### src/rtl/axis_write_sched_if.sv
// ---------------------------------------------------------------------------
// axis_write_sched_if : requester, config and stream-monitor signals of the scheduler
// Revision 1.0
// ---------------------------------------------------------------------------
`default_nettype none

interface axis_write_sched_if #(
  parameter int NUM_REQ       = 2,
  parameter int CONFIG_AWIDTH = 5,
  parameter int CONFIG_DWIDTH = 32
);
  logic [NUM_REQ-1:0]               req;
  logic [NUM_REQ*CONFIG_DWIDTH-1:0] req_addr;
  logic [NUM_REQ*CONFIG_DWIDTH-1:0] req_len;
  logic [NUM_REQ-1:0]               grant;
  logic [NUM_REQ-1:0]               done;
  logic                             busy;
  logic [CONFIG_AWIDTH-1:0]         cfg_addr;
  logic [CONFIG_DWIDTH-1:0]         cfg_data;
  logic                             cfg_valid;
  logic                             mon_valid;
  logic                             mon_ready;

  modport master (
    input  req, req_addr, req_len, mon_valid, mon_ready,
    output grant, done, busy, cfg_addr, cfg_data, cfg_valid
  );

  modport slave (
    output req, req_addr, req_len, mon_valid, mon_ready,
    input  grant, done, busy, cfg_addr, cfg_data, cfg_valid
  );
endinterface

`default_nettype wire

### src/rtl/axis_write_sched.sv
// ---------------------------------------------------------------------------
// axis_write_sched : round-robin sharing of one axis_write engine among NUM_REQ producers
// Revision 1.0
// ---------------------------------------------------------------------------
`default_nettype none

module axis_write_sched #(
  parameter int NUM_REQ        = 2,
  parameter int CONFIG_ID_BASE = 1,
  parameter int CONFIG_ADDR    = 23,
  parameter int CONFIG_DATA    = 24,
  parameter int CONFIG_AWIDTH  = 5,
  parameter int CONFIG_DWIDTH  = 32
) (
  input  wire logic          clk,
  input  wire logic          rst,
  axis_write_sched_if.master bus
);

  localparam int IW = (NUM_REQ > 1) ? $clog2(NUM_REQ) : 1;

  localparam logic [2:0] S_IDLE     = 3'd0;
  localparam logic [2:0] S_CFG_ID   = 3'd1;
  localparam logic [2:0] S_CFG_ADDR = 3'd2;
  localparam logic [2:0] S_CFG_LEN  = 3'd3;
  localparam logic [2:0] S_STREAM   = 3'd4;
  localparam logic [2:0] S_DONE     = 3'd5;

  logic [2:0]               state, state_nxt;
  logic [IW-1:0]            ptr, sel;
  logic [CONFIG_DWIDTH-1:0] sel_addr, sel_len, lat_addr, lat_len, cnt;
  logic                     hs, last_word;

  logic [NUM_REQ-1:0]       grant_reg, grant_nxt, done_reg, done_nxt;
  logic                     busy_reg, busy_nxt, cfg_valid_reg, cfg_valid_nxt;
  logic [CONFIG_AWIDTH-1:0] cfg_addr_reg, cfg_addr_nxt;
  logic [CONFIG_DWIDTH-1:0] cfg_data_reg, cfg_data_nxt;

  // Lowest set request overall, overridden by the lowest set request above ptr.
  always_comb begin
    sel      = '0;
    sel_addr = '0;
    sel_len  = '0;
    for (int i = NUM_REQ - 1; i >= 0; i--) begin
      if (bus.req[i]) sel = IW'(i);
    end
    for (int i = NUM_REQ - 1; i >= 0; i--) begin
      if (bus.req[i] && (i > int'(ptr))) sel = IW'(i);
    end
    for (int i = 0; i < NUM_REQ; i++) begin
      if (sel == IW'(i)) begin
        sel_addr = bus.req_addr[i*CONFIG_DWIDTH +: CONFIG_DWIDTH];
        sel_len  = bus.req_len[i*CONFIG_DWIDTH +: CONFIG_DWIDTH];
      end
    end
  end

  assign hs        = bus.mon_valid & bus.mon_ready;
  assign last_word = hs && (cnt == (lat_len - CONFIG_DWIDTH'(1)));

  always_ff @(posedge clk) begin
    if (rst) state <= S_IDLE;
    else     state <= state_nxt;
  end

  // A zero-length grant parks in DONE for one extra cycle before the done pulse.
  always_comb begin
    state_nxt = state;
    case (state)
      S_IDLE:     if (|bus.req) state_nxt = (sel_len == '0) ? S_DONE : S_CFG_ID;
      S_CFG_ID:   state_nxt = S_CFG_ADDR;
      S_CFG_ADDR: state_nxt = S_CFG_LEN;
      S_CFG_LEN:  state_nxt = S_STREAM;
      S_STREAM:   if (last_word) state_nxt = S_DONE;
      S_DONE:     if (|done_reg) state_nxt = S_IDLE;
      default:    state_nxt = S_IDLE;
    endcase
  end

  // Outputs are computed from the upcoming state so that they are registered.
  always_comb begin
    grant_nxt     = grant_reg;
    done_nxt      = '0;
    busy_nxt      = (state_nxt != S_IDLE);
    cfg_valid_nxt = 1'b0;
    cfg_addr_nxt  = '0;
    cfg_data_nxt  = '0;
    if (state_nxt == S_IDLE)    grant_nxt = '0;
    else if (state == S_IDLE)   grant_nxt = NUM_REQ'(1) << sel;
    if ((state_nxt == S_DONE) && (state != S_IDLE)) done_nxt = grant_reg;
    case (state_nxt)
      S_CFG_ID: begin
        cfg_valid_nxt = 1'b1;
        cfg_addr_nxt  = CONFIG_AWIDTH'(CONFIG_ADDR);
        cfg_data_nxt  = CONFIG_DWIDTH'(CONFIG_ID_BASE) + CONFIG_DWIDTH'(sel);
      end
      S_CFG_ADDR: begin
        cfg_valid_nxt = 1'b1;
        cfg_addr_nxt  = CONFIG_AWIDTH'(CONFIG_DATA);
        cfg_data_nxt  = lat_addr;
      end
      S_CFG_LEN: begin
        cfg_valid_nxt = 1'b1;
        cfg_addr_nxt  = CONFIG_AWIDTH'(CONFIG_DATA);
        cfg_data_nxt  = lat_len;
      end
      default: ;
    endcase
  end

  always_ff @(posedge clk) begin
    if (rst) begin
      ptr           <= IW'(NUM_REQ - 1);
      lat_addr      <= '0;
      lat_len       <= '0;
      cnt           <= '0;
      grant_reg     <= '0;
      done_reg      <= '0;
      busy_reg      <= 1'b0;
      cfg_valid_reg <= 1'b0;
      cfg_addr_reg  <= '0;
      cfg_data_reg  <= '0;
    end else begin
      grant_reg     <= grant_nxt;
      done_reg      <= done_nxt;
      busy_reg      <= busy_nxt;
      cfg_valid_reg <= cfg_valid_nxt;
      cfg_addr_reg  <= cfg_addr_nxt;
      cfg_data_reg  <= cfg_data_nxt;
      if ((state == S_IDLE) && (|bus.req)) begin
        ptr      <= sel;
        lat_addr <= sel_addr;
        lat_len  <= sel_len;
      end
      if (state != S_STREAM) cnt <= '0;
      else if (hs)           cnt <= last_word ? '0 : cnt + CONFIG_DWIDTH'(1);
    end
  end

  assign bus.grant     = grant_reg;
  assign bus.done      = done_reg;
  assign bus.busy      = busy_reg;
  assign bus.cfg_valid = cfg_valid_reg;
  assign bus.cfg_addr  = cfg_addr_reg;
  assign bus.cfg_data  = cfg_data_reg;

endmodule

`default_nettype wire

### src/flat_wrapper.sv
// flat-port wrapper written by rule: the top's interface ports become plain ports
module axis_write_sched_flat 
#(
  parameter int NUM_REQ        = 2,
  parameter int CONFIG_ID_BASE = 1,
  parameter int CONFIG_ADDR    = 23,
  parameter int CONFIG_DATA    = 24,
  parameter int CONFIG_AWIDTH  = 5,
  parameter int CONFIG_DWIDTH  = 32
)
  (clk, rst, bus_req, bus_req_addr, bus_req_len, bus_mon_valid, bus_mon_ready, bus_grant, bus_done, bus_busy, bus_cfg_addr, bus_cfg_data, bus_cfg_valid);
  axis_write_sched_if #(.NUM_REQ(NUM_REQ), .CONFIG_AWIDTH(CONFIG_AWIDTH), .CONFIG_DWIDTH(CONFIG_DWIDTH)) bus_i ();
  input  wire logic clk;
  input  wire logic rst;
  input wire logic [$bits(bus_i.req)-1:0] bus_req;
  input wire logic [$bits(bus_i.req_addr)-1:0] bus_req_addr;
  input wire logic [$bits(bus_i.req_len)-1:0] bus_req_len;
  input wire logic [$bits(bus_i.mon_valid)-1:0] bus_mon_valid;
  input wire logic [$bits(bus_i.mon_ready)-1:0] bus_mon_ready;
  output wire logic [$bits(bus_i.grant)-1:0] bus_grant;
  output wire logic [$bits(bus_i.done)-1:0] bus_done;
  output wire logic [$bits(bus_i.busy)-1:0] bus_busy;
  output wire logic [$bits(bus_i.cfg_addr)-1:0] bus_cfg_addr;
  output wire logic [$bits(bus_i.cfg_data)-1:0] bus_cfg_data;
  output wire logic [$bits(bus_i.cfg_valid)-1:0] bus_cfg_valid;
  assign bus_i.req = bus_req;
  assign bus_i.req_addr = bus_req_addr;
  assign bus_i.req_len = bus_req_len;
  assign bus_i.mon_valid = bus_mon_valid;
  assign bus_i.mon_ready = bus_mon_ready;
  assign bus_grant = bus_i.grant;
  assign bus_done = bus_i.done;
  assign bus_busy = bus_i.busy;
  assign bus_cfg_addr = bus_i.cfg_addr;
  assign bus_cfg_data = bus_i.cfg_data;
  assign bus_cfg_valid = bus_i.cfg_valid;
  axis_write_sched #(.NUM_REQ(NUM_REQ), .CONFIG_ID_BASE(CONFIG_ID_BASE), .CONFIG_ADDR(CONFIG_ADDR), .CONFIG_DATA(CONFIG_DATA), .CONFIG_AWIDTH(CONFIG_AWIDTH), .CONFIG_DWIDTH(CONFIG_DWIDTH)) u_core (.clk(clk), .rst(rst), .bus(bus_i));
endmodule
### config.mk
export PLATFORM = asap7
export DESIGN_NAME = axis_write_sched_flat
export DESIGN_NICKNAME = d
export VERILOG_FILES = /design/src/rtl/axis_write_sched_if.sv /design/src/rtl/axis_write_sched.sv /design/src/flat_wrapper.sv
export SDC_FILE = /design/constraint.sdc
export NUM_CORES = 1
export LEC_CHECK = 0
export BUFFER_PORTS_ARGS = -buffer_cell BUFx2_ASAP7_75t_R
export CAP_MARGIN = 20
export CORE_MARGIN = 1
export CORE_UTILIZATION = 51
export CORNER = WC
export DETAILED_ROUTE_END_ITERATION = 16
export PLACE_DENSITY = 0.89
export SYNTH_ARGS = -nofsm -noshare
export SYNTH_HDL_FRONTEND = slang
export SYNTH_SLANG_ARGS = --single-unit
### constraint.sdc
# times in ps, capacitances in fF
create_clock -name clk -period 810 [get_ports clk]
set_clock_uncertainty 10 [all_clocks]
set_input_delay 162 -clock clk [delete_from_list [all_inputs] [get_ports clk]]
set_output_delay 162 -clock clk [all_outputs]
set_load 5 [all_outputs]
# --- Word level (Yosys, flattened, before mapping) ---
# Cells that the tools add are included.
totals:
  elab_cells: 59
  input_bits: 134
  regBits: 143
  output_inout_bits: 43
classes:
  bitwise: 2
  n_shift: 1
  mux: 14
  order_cmp: 1
  n_reduce_logical: 16
  add_sub_neg: 3
  n_eq_ne: 11
op_table:
  columns: ["cell", "count"]
  rows:
  - ["32-bit 2-to-1 mux", 3]
  - ["32-bit one-hot mux with 3 select lines", 1]
  - ["32-bit by 1-bit adder with 32-bit output, second input constant", 1]
  - ["32-bit == test", 1]
  - ["32-bit logical NOT", 1]
  - ["32-bit by 1-bit subtractor with 32-bit output, second input constant", 1]
  - ["3-bit one-hot mux with 6 select lines", 1]
  - ["3-bit by 2-bit == test with 1-bit output, second input constant", 4]
  - ["3-bit 2-to-1 mux", 4]
  - ["2-bit OR reduction", 6]
  - ["5-bit one-hot mux with 2 select lines", 1]
  - ["3-bit == test, second input constant", 3]
  - ["3-bit by 1-bit == test with 1-bit output, second input constant", 2]
  - ["3-bit logical NOT", 2]
  - ["3-bit nonzero test", 2]
  - ["1-bit logical AND", 4]
  - ["1-bit 2-to-1 mux", 4]
  - ["3-bit != test, second input constant", 1]
  - ["3-bit OR reduction", 1]
  - ["1-bit by 1-bit adder with 2-bit output, first input constant", 1]
  - ["1-bit by 1-bit << shifter with 2-bit output, first input constant", 1]
  - ["1-bit AND", 1]
  - ["1-bit greater-than comparator, first input constant", 1]
  - ["1-bit NOT", 1]

# --- Depth between registers and ports, before layout ---
# Gate-level depths: netlist (run 1).
logic_depth:
  word_depth: 12
  mapped_depth: 13
  depth_no_buf: 9

# --- Worst setup path before layout (run 1) ---
# Ideal clock, no wire load.
synth_path:
  kind: "input port to flip-flop"
  start: "input port bus_mon_valid"
  end: "register u_core.cnt[31]"
  required_time_ps: 772.4
  slack_ps: 8.5
  arrival_time_ps: 763.9
  setup_time_ps: 27.6
  stages: 9
  path_cell_list: "NAND2x1 > OR5x2 > OR5x2 > OR5x1 > OR4x2 > OR4x2 > OR3x1 > XOR2x2 > AND2x4"
synth_between:
  elab_chain_len: 3
synth_rtl:
  columns: ["element", "line_no", "source"]
  rows:
  - ["start: declaration", "flat_wrapper.sv:18", "input wire logic [$bits(bus_i.mon_valid)-1:0] bus_mon_valid;"]
  - ["1-bit AND (*)", "axis_write_sched.sv:58", "assign hs = bus.mon_valid & bus.mon_ready;"]
  - ["1-bit logical AND", "axis_write_sched.sv:59", "assign last_word = hs && (cnt == (lat_len - CONFIG_DWIDTH'(1)));"]
  - ["32-bit 2-to-1 mux", "axis_write_sched.sv:136", "else if (hs) cnt <= last_word ? '0 : cnt + CONFIG_DWIDTH'(1);"]
  - ["end signal: assignment", "axis_write_sched.sv:136", null]
  - ["end: declaration", "axis_write_sched.sv:31", "logic [CONFIG_DWIDTH-1:0] sel_addr, sel_len, lat_addr, lat_len, cnt;"]
# Every way passes the cells marked *; elsewhere a longest branch is shown, timed or not.
# A chain may end at the register's enable or synchronous reset.

# --- Worst setup path in the final report (run 1) ---
layout_path:
  start: "register u_core.lat_len[3]"
  end: "register u_core.done_reg[0], in the netlist u_core.bus.done[0]"
layout_between:
  elab_chain_len: 9
layout_rtl:
  columns: ["element", "line_no", "source"]
  rows:
  - ["start: declaration", "axis_write_sched.sv:31", null]
  - ["start signal: assignment", "axis_write_sched.sv:133", "lat_len <= sel_len;"]
  - ["32-bit by 1-bit subtractor with 32-bit output", "axis_write_sched.sv:59", null]
  - ["32-bit == test", "axis_write_sched.sv:59", null]
  - ["1-bit logical AND", "axis_write_sched.sv:59", null]
  - ["3-bit 2-to-1 mux", "axis_write_sched.sv:74", "S_STREAM: if (last_word) state_nxt = S_DONE;"]
  - ["3-bit one-hot mux with 6 select lines", "axis_write_sched.sv:69", "case (state)"]
  - ["3-bit == test", "axis_write_sched.sv:90", "if ((state_nxt == S_DONE) && (state != S_IDLE)) done_nxt = grant_reg;"]
  - ["1-bit logical AND", "axis_write_sched.sv:90", null]
  - ["1-bit NOT (no line)", null, null]
  - ["2-bit OR reduction (no line)", null, null]
  - ["end signal: assignment", "axis_write_sched.sv:125", "done_reg <= done_nxt;"]
  - ["end: declaration", "axis_write_sched.sv:34", "logic [NUM_REQ-1:0] grant_reg, grant_nxt, done_reg, done_nxt;"]
# Every way passes these cells.

==> summary.txt, run 1 <==
Outcome
  – Status: finished clean

Place
  – Placed Instances: approximately 1200
  – Hpwl dp: 2.01 mm
  – Port buffer count: ~180
  – Gpl congestion: just under 0.6
  – Pre-CTS setup slack: between 20 and 30 ps

CTS
  – Clk Latency, worst-skew pair: between 100 and 150 ps
  – CTS tree: built
  – CTS Hold Bufs: 0
  – Post-CTS setup buffers: 0
  – Worst-path clk slew: ~26 ps
  – Clock Sinks: between 100 and 150
  – Root Buffer: BUFx4
  – PostCTS Resize Cnt: 0
  – H-tree levels: 4
  – Clock buffer depth: 2
  – Num CTS Buffers: 17

Global route
  – Largest net degree at the start of global routing: 100
  – Remaining global-route overflow: 0
  – Vias in the first global route: 8428
  – First-pass GRT wire length: 4.09 mm
  – GR Util All Layers: 0.106

Setup path
  – Top fanout value on the critical path: 5
  – Worst Setup SP: u_core.lat_len[3]$_SDFFE_PP0P_
  – R2r worst-path depth: 10
  – Setup CP Type: flip-flop to flip-flop
  – CP Launch Type: flip-flop
  – Crit path DAT: approximately 850 ps
  – Critical Path RT: about 900 ps
  – Reg2reg end: u_core.bus.done[0]$_SDFF_PP0_
  – CP Capture Type: flip-flop
  – Worst r2r src: u_core.lat_len[3]$_SDFFE_PP0P_
  – Reg-to-reg setup timing slack: between 50 and 60 ps

Logic synthesis
  – Post-synthesis xor/xnor area fraction: 0.0745
  – Seq cells post-synth: 141
  – Adder-Cell Fraction of Synth Area: 0
  – Net count after synthesis: roughly 1100
  – Gate Count Post-Synth: between 900 and 1000
  – Simple-gate share of the synthesized area: 0.283
  – Mapped Avg Cell Area: about 0.12 sq um
  – Unique cell type count in the Yosys netlist: 31
  – Sequential fraction of the synthesis area: 0.347
  – Compound-gate portion of the synthesized area: 0.194
  – Ys Warns: 1
  – Post-Syn Area: 118 sq um
  – Combinational family with the most area after synthesis: simple AND/OR/NAND/NOR gates

Routing
  – Via count: around 8900
  – Via density per instance: ~7.4
  – Post-DRT Antenna Nets: 0
  – Post-route DRC: 0
  – WL/cell: 2.19 microns
  – Final WL: ~2.6 mm
  – First-pass iteration count of the detailed router: 4
  – Initial drt markers: roughly 300

Floorplanning
  – Rows: 56
  – Die Width: between 15 and 20 microns
  – I/O pin total: 177
  – Placeable Area: approximately 230 sq um
  – Die ar.: roughly 300 sq um
  – Die Y: between 15 and 20 microns
  – Starting Density: 0.516

STA
  – Fmax: around 1300 MHz
  – RSZ-0062 raised after global routing: false
  – Setup TNS: 0 ps
  – Final setup viols: 0
  – Max-slew violations: 0
  – Final period utilization: 0.937
  – Final Worst Setup Slack: ~50 ps
  – Worst-Margin Slew: around 280 ps
  – Max transition margin: 0.127
  – Final Critical Period: ~760 ps
  – Hold Vio Cnt, Final: 0

Hold path
  – Worst hold start: rst
  – Type of the worst min-delay path: input port to flip-flop
  – Hold Crit Depth: 2
  – Hold EP: u_core.bus.cfg_addr[3]$_SDFF_PP0_

Final layout
  – Nets@finish: 1205
  – Antenna Cells: 0
  – Area Growth Syn to Fin: 14.7%
  – Fraction of layout cells with a size suffix above 1: 0.479
  – Final Non-Filler Cells: roughly 1200
  – # fillers: a little over 1000
  – Final core utilization: 0.592

Power and ir drop
  – Leakage: roughly 1700 nW
  – Peak VDD IR: 1.79 mV
  – Power density cells: about 4500 nW/um^2

Flow run
  – Max-Cap Viols: 0
==> synthesized netlist by cell type <==
cell	n	area [sq um]
DFFHQNx1	141	41.1
AOI211x1	3	0.525
NOR3x1	1	0.160
BUFx3	4	0.350
BUFx2	122	8.89
OR4x1	17	1.74
OR4x2	2	0.233
INVx1	61	2.67
AOI22x1	2	0.292
AND5x1	9	1.05
OR2x4	3	0.350
OR3x1	29	2.54
AO21x1	77	6.74
AND2x2	81	7.09
OR2x2	13	1.14
XOR2x2	10	1.60
AND4x1	19	1.94
OR5x1	14	1.63
AO22x1	1	0.131
OA22x2	32	4.67
OAI21x1	9	1.05
AND3x1	51	4.46
NAND2x1	88	7.70
OA211x2	67	7.81
OA21x2	6	0.612
XNOR2x2	45	7.22
OR5x2	2	0.262
AND2x4	1	0.146
NOR2x1	34	2.97
AOI21x1	10	1.17
NAND3x1	1	0.160
==> worst max path at each step <==
stage                                    end  slack, ps  cells past startpoint
3_5_place_dp     u_core.cnt[31]$_SDFFE_PP0P_         26                     10
3_3_place_gp     u_core.cnt[31]$_SDFFE_PP0P_         28                     10
5_1_grt        u_core.bus.done[0]$_SDFF_PP0_         41                     10
2_1_floorplan    u_core.cnt[31]$_SDFFE_PP0P_          8                      9
4_1_cts        u_core.bus.done[0]$_SDFF_PP0_         59                     10
6_report       u_core.bus.done[0]$_SDFF_PP0_         51                     10
==> cells in the final DEF (no fill, tap or decap), types with 17 or more instances in the layout <==
master | Yosys | routed
OR3x1 | 29 | 29
NOR2x1 | 34 | 34
XNOR2x2 | 45 | 45
OR4x1 | 17 | 17
BUFx2 | 122 | 218
AO21x1 | 77 | 76
INVx1 | 61 | 60
DFFHQNx1 | 141 | 141
NAND2x1 | 88 | 88
BUFx10 | 0 | 17
OA22x2 | 32 | 32
OA211x2 | 67 | 67
AND3x1 | 51 | 51
AND2x2 | 81 | 81
AND4x1 | 19 | 19
==> cell families after synthesis <==
logic type,count (synthesis)
AOI/OAI and AO/OA,207
xor gates and xnor gates,55
buffers and inverters,187
DFF,141
and+or+nand+nor,365
==> metal layers <==
metal  vias to the layer above  share of wire  routed length (microns)  global-route usage
M2                        4673           0.35                      925               0.229
M4                         109           0.12                      315              0.0456
M3                         648           0.49                     1290               0.216
M1                        3466              -                        -                   -
M7                           -              0                        0                   0
M5                           0          0.032                       84              0.0269
M6                           0              0                        0                   0
==> through the flow <==
| step | hold slack (ps) | total power [W] | cell area, sq um |
|---|---|---|---|
| floorplan | 88.7 | 0.000399 | 118 |
| detailed placement | 91.3 | 0.000422 | 129 |
| global route | 49.6 | 0.000632 | 136 |
| finish | 55.6 | 0.000617 | 136 |
| global placement | 90.3 | 0.000419 | 129 |
| CTS | 55.4 | 0.000615 | 136 |
==> critical path, stage by stage (launching register included) <==
cell and delay [ps]:
DFFHQNx1 101, AND5x1 76, AND4x1 64, AND5x1 65, XNOR2x2 55, OR3x1 46, OR5x1 80, OR5x1 84
BUFx2 50, NAND3x1 37, AND5x1 65
==> area by class of cell <==
class | instances | area [sq um] | share of cell area
Clock buffer | 23 | 5.76 | 0.0424
Multi-Input combinational cell | 627 | 65.4 | 0.481
Clock inverter | 9 | 1.12 | 0.00826
Timing Repair Buffer | 223 | 16.5 | 0.121
Sequential cell | 141 | 41.1 | 0.303
Tap cell | 112 | 3.27 | 0.0240
Inverter | 61 | 2.68 | 0.0197
==> power breakdown <==
group          total, W  internal [W]  switching [W]
Clock          0.000197      0.000126      0.0000707
Combinational  0.000204      0.000101       0.000103
Sequential     0.000216      0.000199      0.0000161
Power figures use the tool's default switching activity.
==> run 2, diff against run 1 <==
--- a/config.mk
+++ b/config.mk
@@ -7,11 +7,12 @@
 export LEC_CHECK = 0
 export BUFFER_PORTS_ARGS = -buffer_cell BUFx2_ASAP7_75t_R
 export CAP_MARGIN = 20
-export CORE_MARGIN = 1
-export CORE_UTILIZATION = 51
+export CORE_MARGIN = 1.5
+export CORE_UTILIZATION = 34
 export CORNER = WC
+export CTS_BUF_LIST = BUFx4_ASAP7_75t_R BUFx8_ASAP7_75t_R
 export DETAILED_ROUTE_END_ITERATION = 16
-export PLACE_DENSITY = 0.89
+export PLACE_DENSITY = 0.68
 export SYNTH_ARGS = -nofsm -noshare
 export SYNTH_HDL_FRONTEND = slang
 export SYNTH_SLANG_ARGS = --single-unit
==> summary.txt, run 2 (same netlist as run 1, synthesis figures left out) <==
Final layout
  – # fillers: roughly 1600
  – Commonest non-fill, non-tap cell in the layout: BUFx2
  – Final Non-Filler Cells: 1219
  – Antenna Cells: 0
  – Fraction of layout cells with a size suffix above 1: 0.478
  – Commonest non-fill, non-tap cells in the layout: BUFx2, DFFHQNx1, NAND2x1, AND2x2, AO21x1
  – Area Growth Syn to Fin: 13.2%
  – Nets@finish: 1205

Routing
  – Post-route DRC: 0
  – First-pass iteration count of the detailed router: 3
  – WL/cell: between 2 and 2.5 microns
  – Final WL: between 2 and 3 mm
  – Initial drt markers: 147
  – Via count: ~8700
  – Via density per instance: just over 7
  – Post-DRT Antenna Nets: 0

CTS
  – Post-CTS setup buffers: 0
  – H-tree levels: 4
  – Clk Latency, worst-skew pair: ~120 ps
  – CTS Hold Bufs: 0
  – PostCTS Resize Cnt: 0
  – Clock Sinks: 141
  – CTS tree: built
  – Num CTS Buffers: 17
  – Root Buffer: BUFx4
  – Clock buffer depth: 2
  – Worst-path clk slew: roughly 28 ps

Place
  – Placed Instances: approximately 1200
  – Gpl congestion: ~0.56
  – Port buffer count: between 150 and 200
  – Hpwl dp: 2.27 mm

STA
  – Hold Vio Cnt, Final: 0
  – Final Critical Period: around 770 ps
  – Final setup viols: 0
  – RSZ-0062 raised after global routing: false
  – Fmax: between 1000 and 1500 MHz
  – Setup TNS: 0 ps
  – Final period utilization: 0.947
  – Max transition margin: 0.122
  – Worst-Margin Slew: 281 ps
  – Max-slew violations: 0

Setup path
  – Worst r2r src: u_core.lat_len[3]$_SDFFE_PP0P_
  – Critical Path End: u_core.bus.cfg_data[18]$_SDFF_PP0_
  – CP Capture Type: flip-flop
  – Critical Path RT: around 890 ps
  – Reg-to-reg setup timing slack: about 43 ps
  – Reg2reg end: u_core.bus.cfg_data[18]$_SDFF_PP0_
  – Crit path DAT: roughly 850 ps
  – Biggest cell delay along the critical path: 103 ps
  – R2r worst-path depth: 10
  – Critical path's slowest cell: DFFHQNx1
  – Top fanout value on the critical path: 13
  – CP Launch Type: flip-flop
  – Worst Setup SP: u_core.lat_len[3]$_SDFFE_PP0P_
  – Setup CP Type: flip-flop to flip-flop
  – CP Cell Sequence: AND5x1, AND4x1, AND5x1, XNOR2x2, OR3x1, OR5x1, OR5x1, AO21x2, BUFx6f, NOR2x1

Global route
  – Remaining global-route overflow: 0
  – Vias in the first global route: slightly above 8000
  – Largest net degree at the start of global routing: 80
  – GR Util All Layers: 0.0722
  – First-pass GRT wire length: approximately 4.4 mm

Power and ir drop
  – Leakage: 1620 nW
  – Overall power: 0.000552 W
  – Peak VDD IR: 1.47 mV
  – Power density cells: 4120 nW/um^2

Floorplanning
  – I/O pin total: 177
  – Rows: a little under 70
  – Die ar.: between 400 and 500 sq um
  – Die Y: 21.7 microns
  – Starting Density: 0.346
  – Placeable Area: 342 sq um
  – Die Width: approximately 22 microns

Outcome
  – Status: finished clean

Flow run
  – Max-Cap Viols: 0

Hold path
  – Type of the worst min-delay path: input port to flip-flop
==> run 2: changes by cell type in the layout (fill, tap and decap cells not counted), sizes merged <==
cell,previous run,this run
CKINVDC,1,0
BUF,246,242
INV,69,73
==> run 2: power by group <==
group          leakage, nW  internal, W  switching, W
clock                 79.1    0.0000668     0.0000662
combinational         1160     0.000100      0.000101
sequential             379     0.000199     0.0000164
total                 1620     0.000366      0.000184
==> run 2: critical path: cells and delay by family (launching register included) <==
kind                      cells  cell delay [ps]
DFF                           1              103
AOI/OAI and AO/OA             1               72
xor gates and xnor gates      1               56
buffers and inverters         1               51
and+or+nand+nor               7              442
==> run 2: stage by stage <==
stage	hold slack (ps)	setup WS (ps)	area, sq um	utilization
after CTS	65.0	47.8	134	0.392
after global placement	89.7	23.4	130	0.379
after detailed placement	90.2	21.0	130	0.379
after global routing	62.5	25.2	134	0.392
after floorplan	88.7	8.46	118	-
final	68.2	42.7	134	0.392
==> run 2: metal layers <==
| metal | GRT usage | wire length, microns |
|---|---|---|
| M5 | 0.0194 | 102 |
| M2 | 0.155 | 1100 |
| M7 | 0 | 0 |
| M3 | 0.144 | 1390 |
| M6 | 0 | 2 |
| M4 | 0.0324 | 294 |
==> run 2: layout make-up <==
type / instances / area [sq um] / area share
clock buffer: 19 / 3.25 / 0.0243
inverter: 61 / 2.68 / 0.0200
multi-input combinational: 627 / 65.4 / 0.488
timing repair buffer: 223 / 16.5 / 0.123
clock inverter: 12 / 1.09 / 0.00816
tap: 136 / 3.97 / 0.0296
sequential: 141 / 41.1 / 0.307
==> run 2: how the worst min path moves through the flow <==
stage | startpoint | to | slack [ps] | depth (start not counted)
after global routing | rst | u_core.bus.cfg_addr[3]$_SDFF_PP0_ | 63 | 2
after global placement | u_core.lat_addr[15]$_SDFFE_PP0P_ | u_core.bus.cfg_data[15]$_SDFF_PP0_ | 90 | 2
after detailed placement | u_core.bus.grant[0]$_SDFFE_PP0P_ | u_core.bus.done[0]$_SDFF_PP0_ | 90 | 2
after floorplan | u_core.lat_addr[10]$_SDFFE_PP0P_ | u_core.bus.cfg_data[10]$_SDFF_PP0_ | 89 | 2
final | rst | u_core.state[1]$_SDFF_PP0_ | 68 | 2
after CTS | rst | u_core.state[1]$_SDFF_PP0_ | 65 | 2
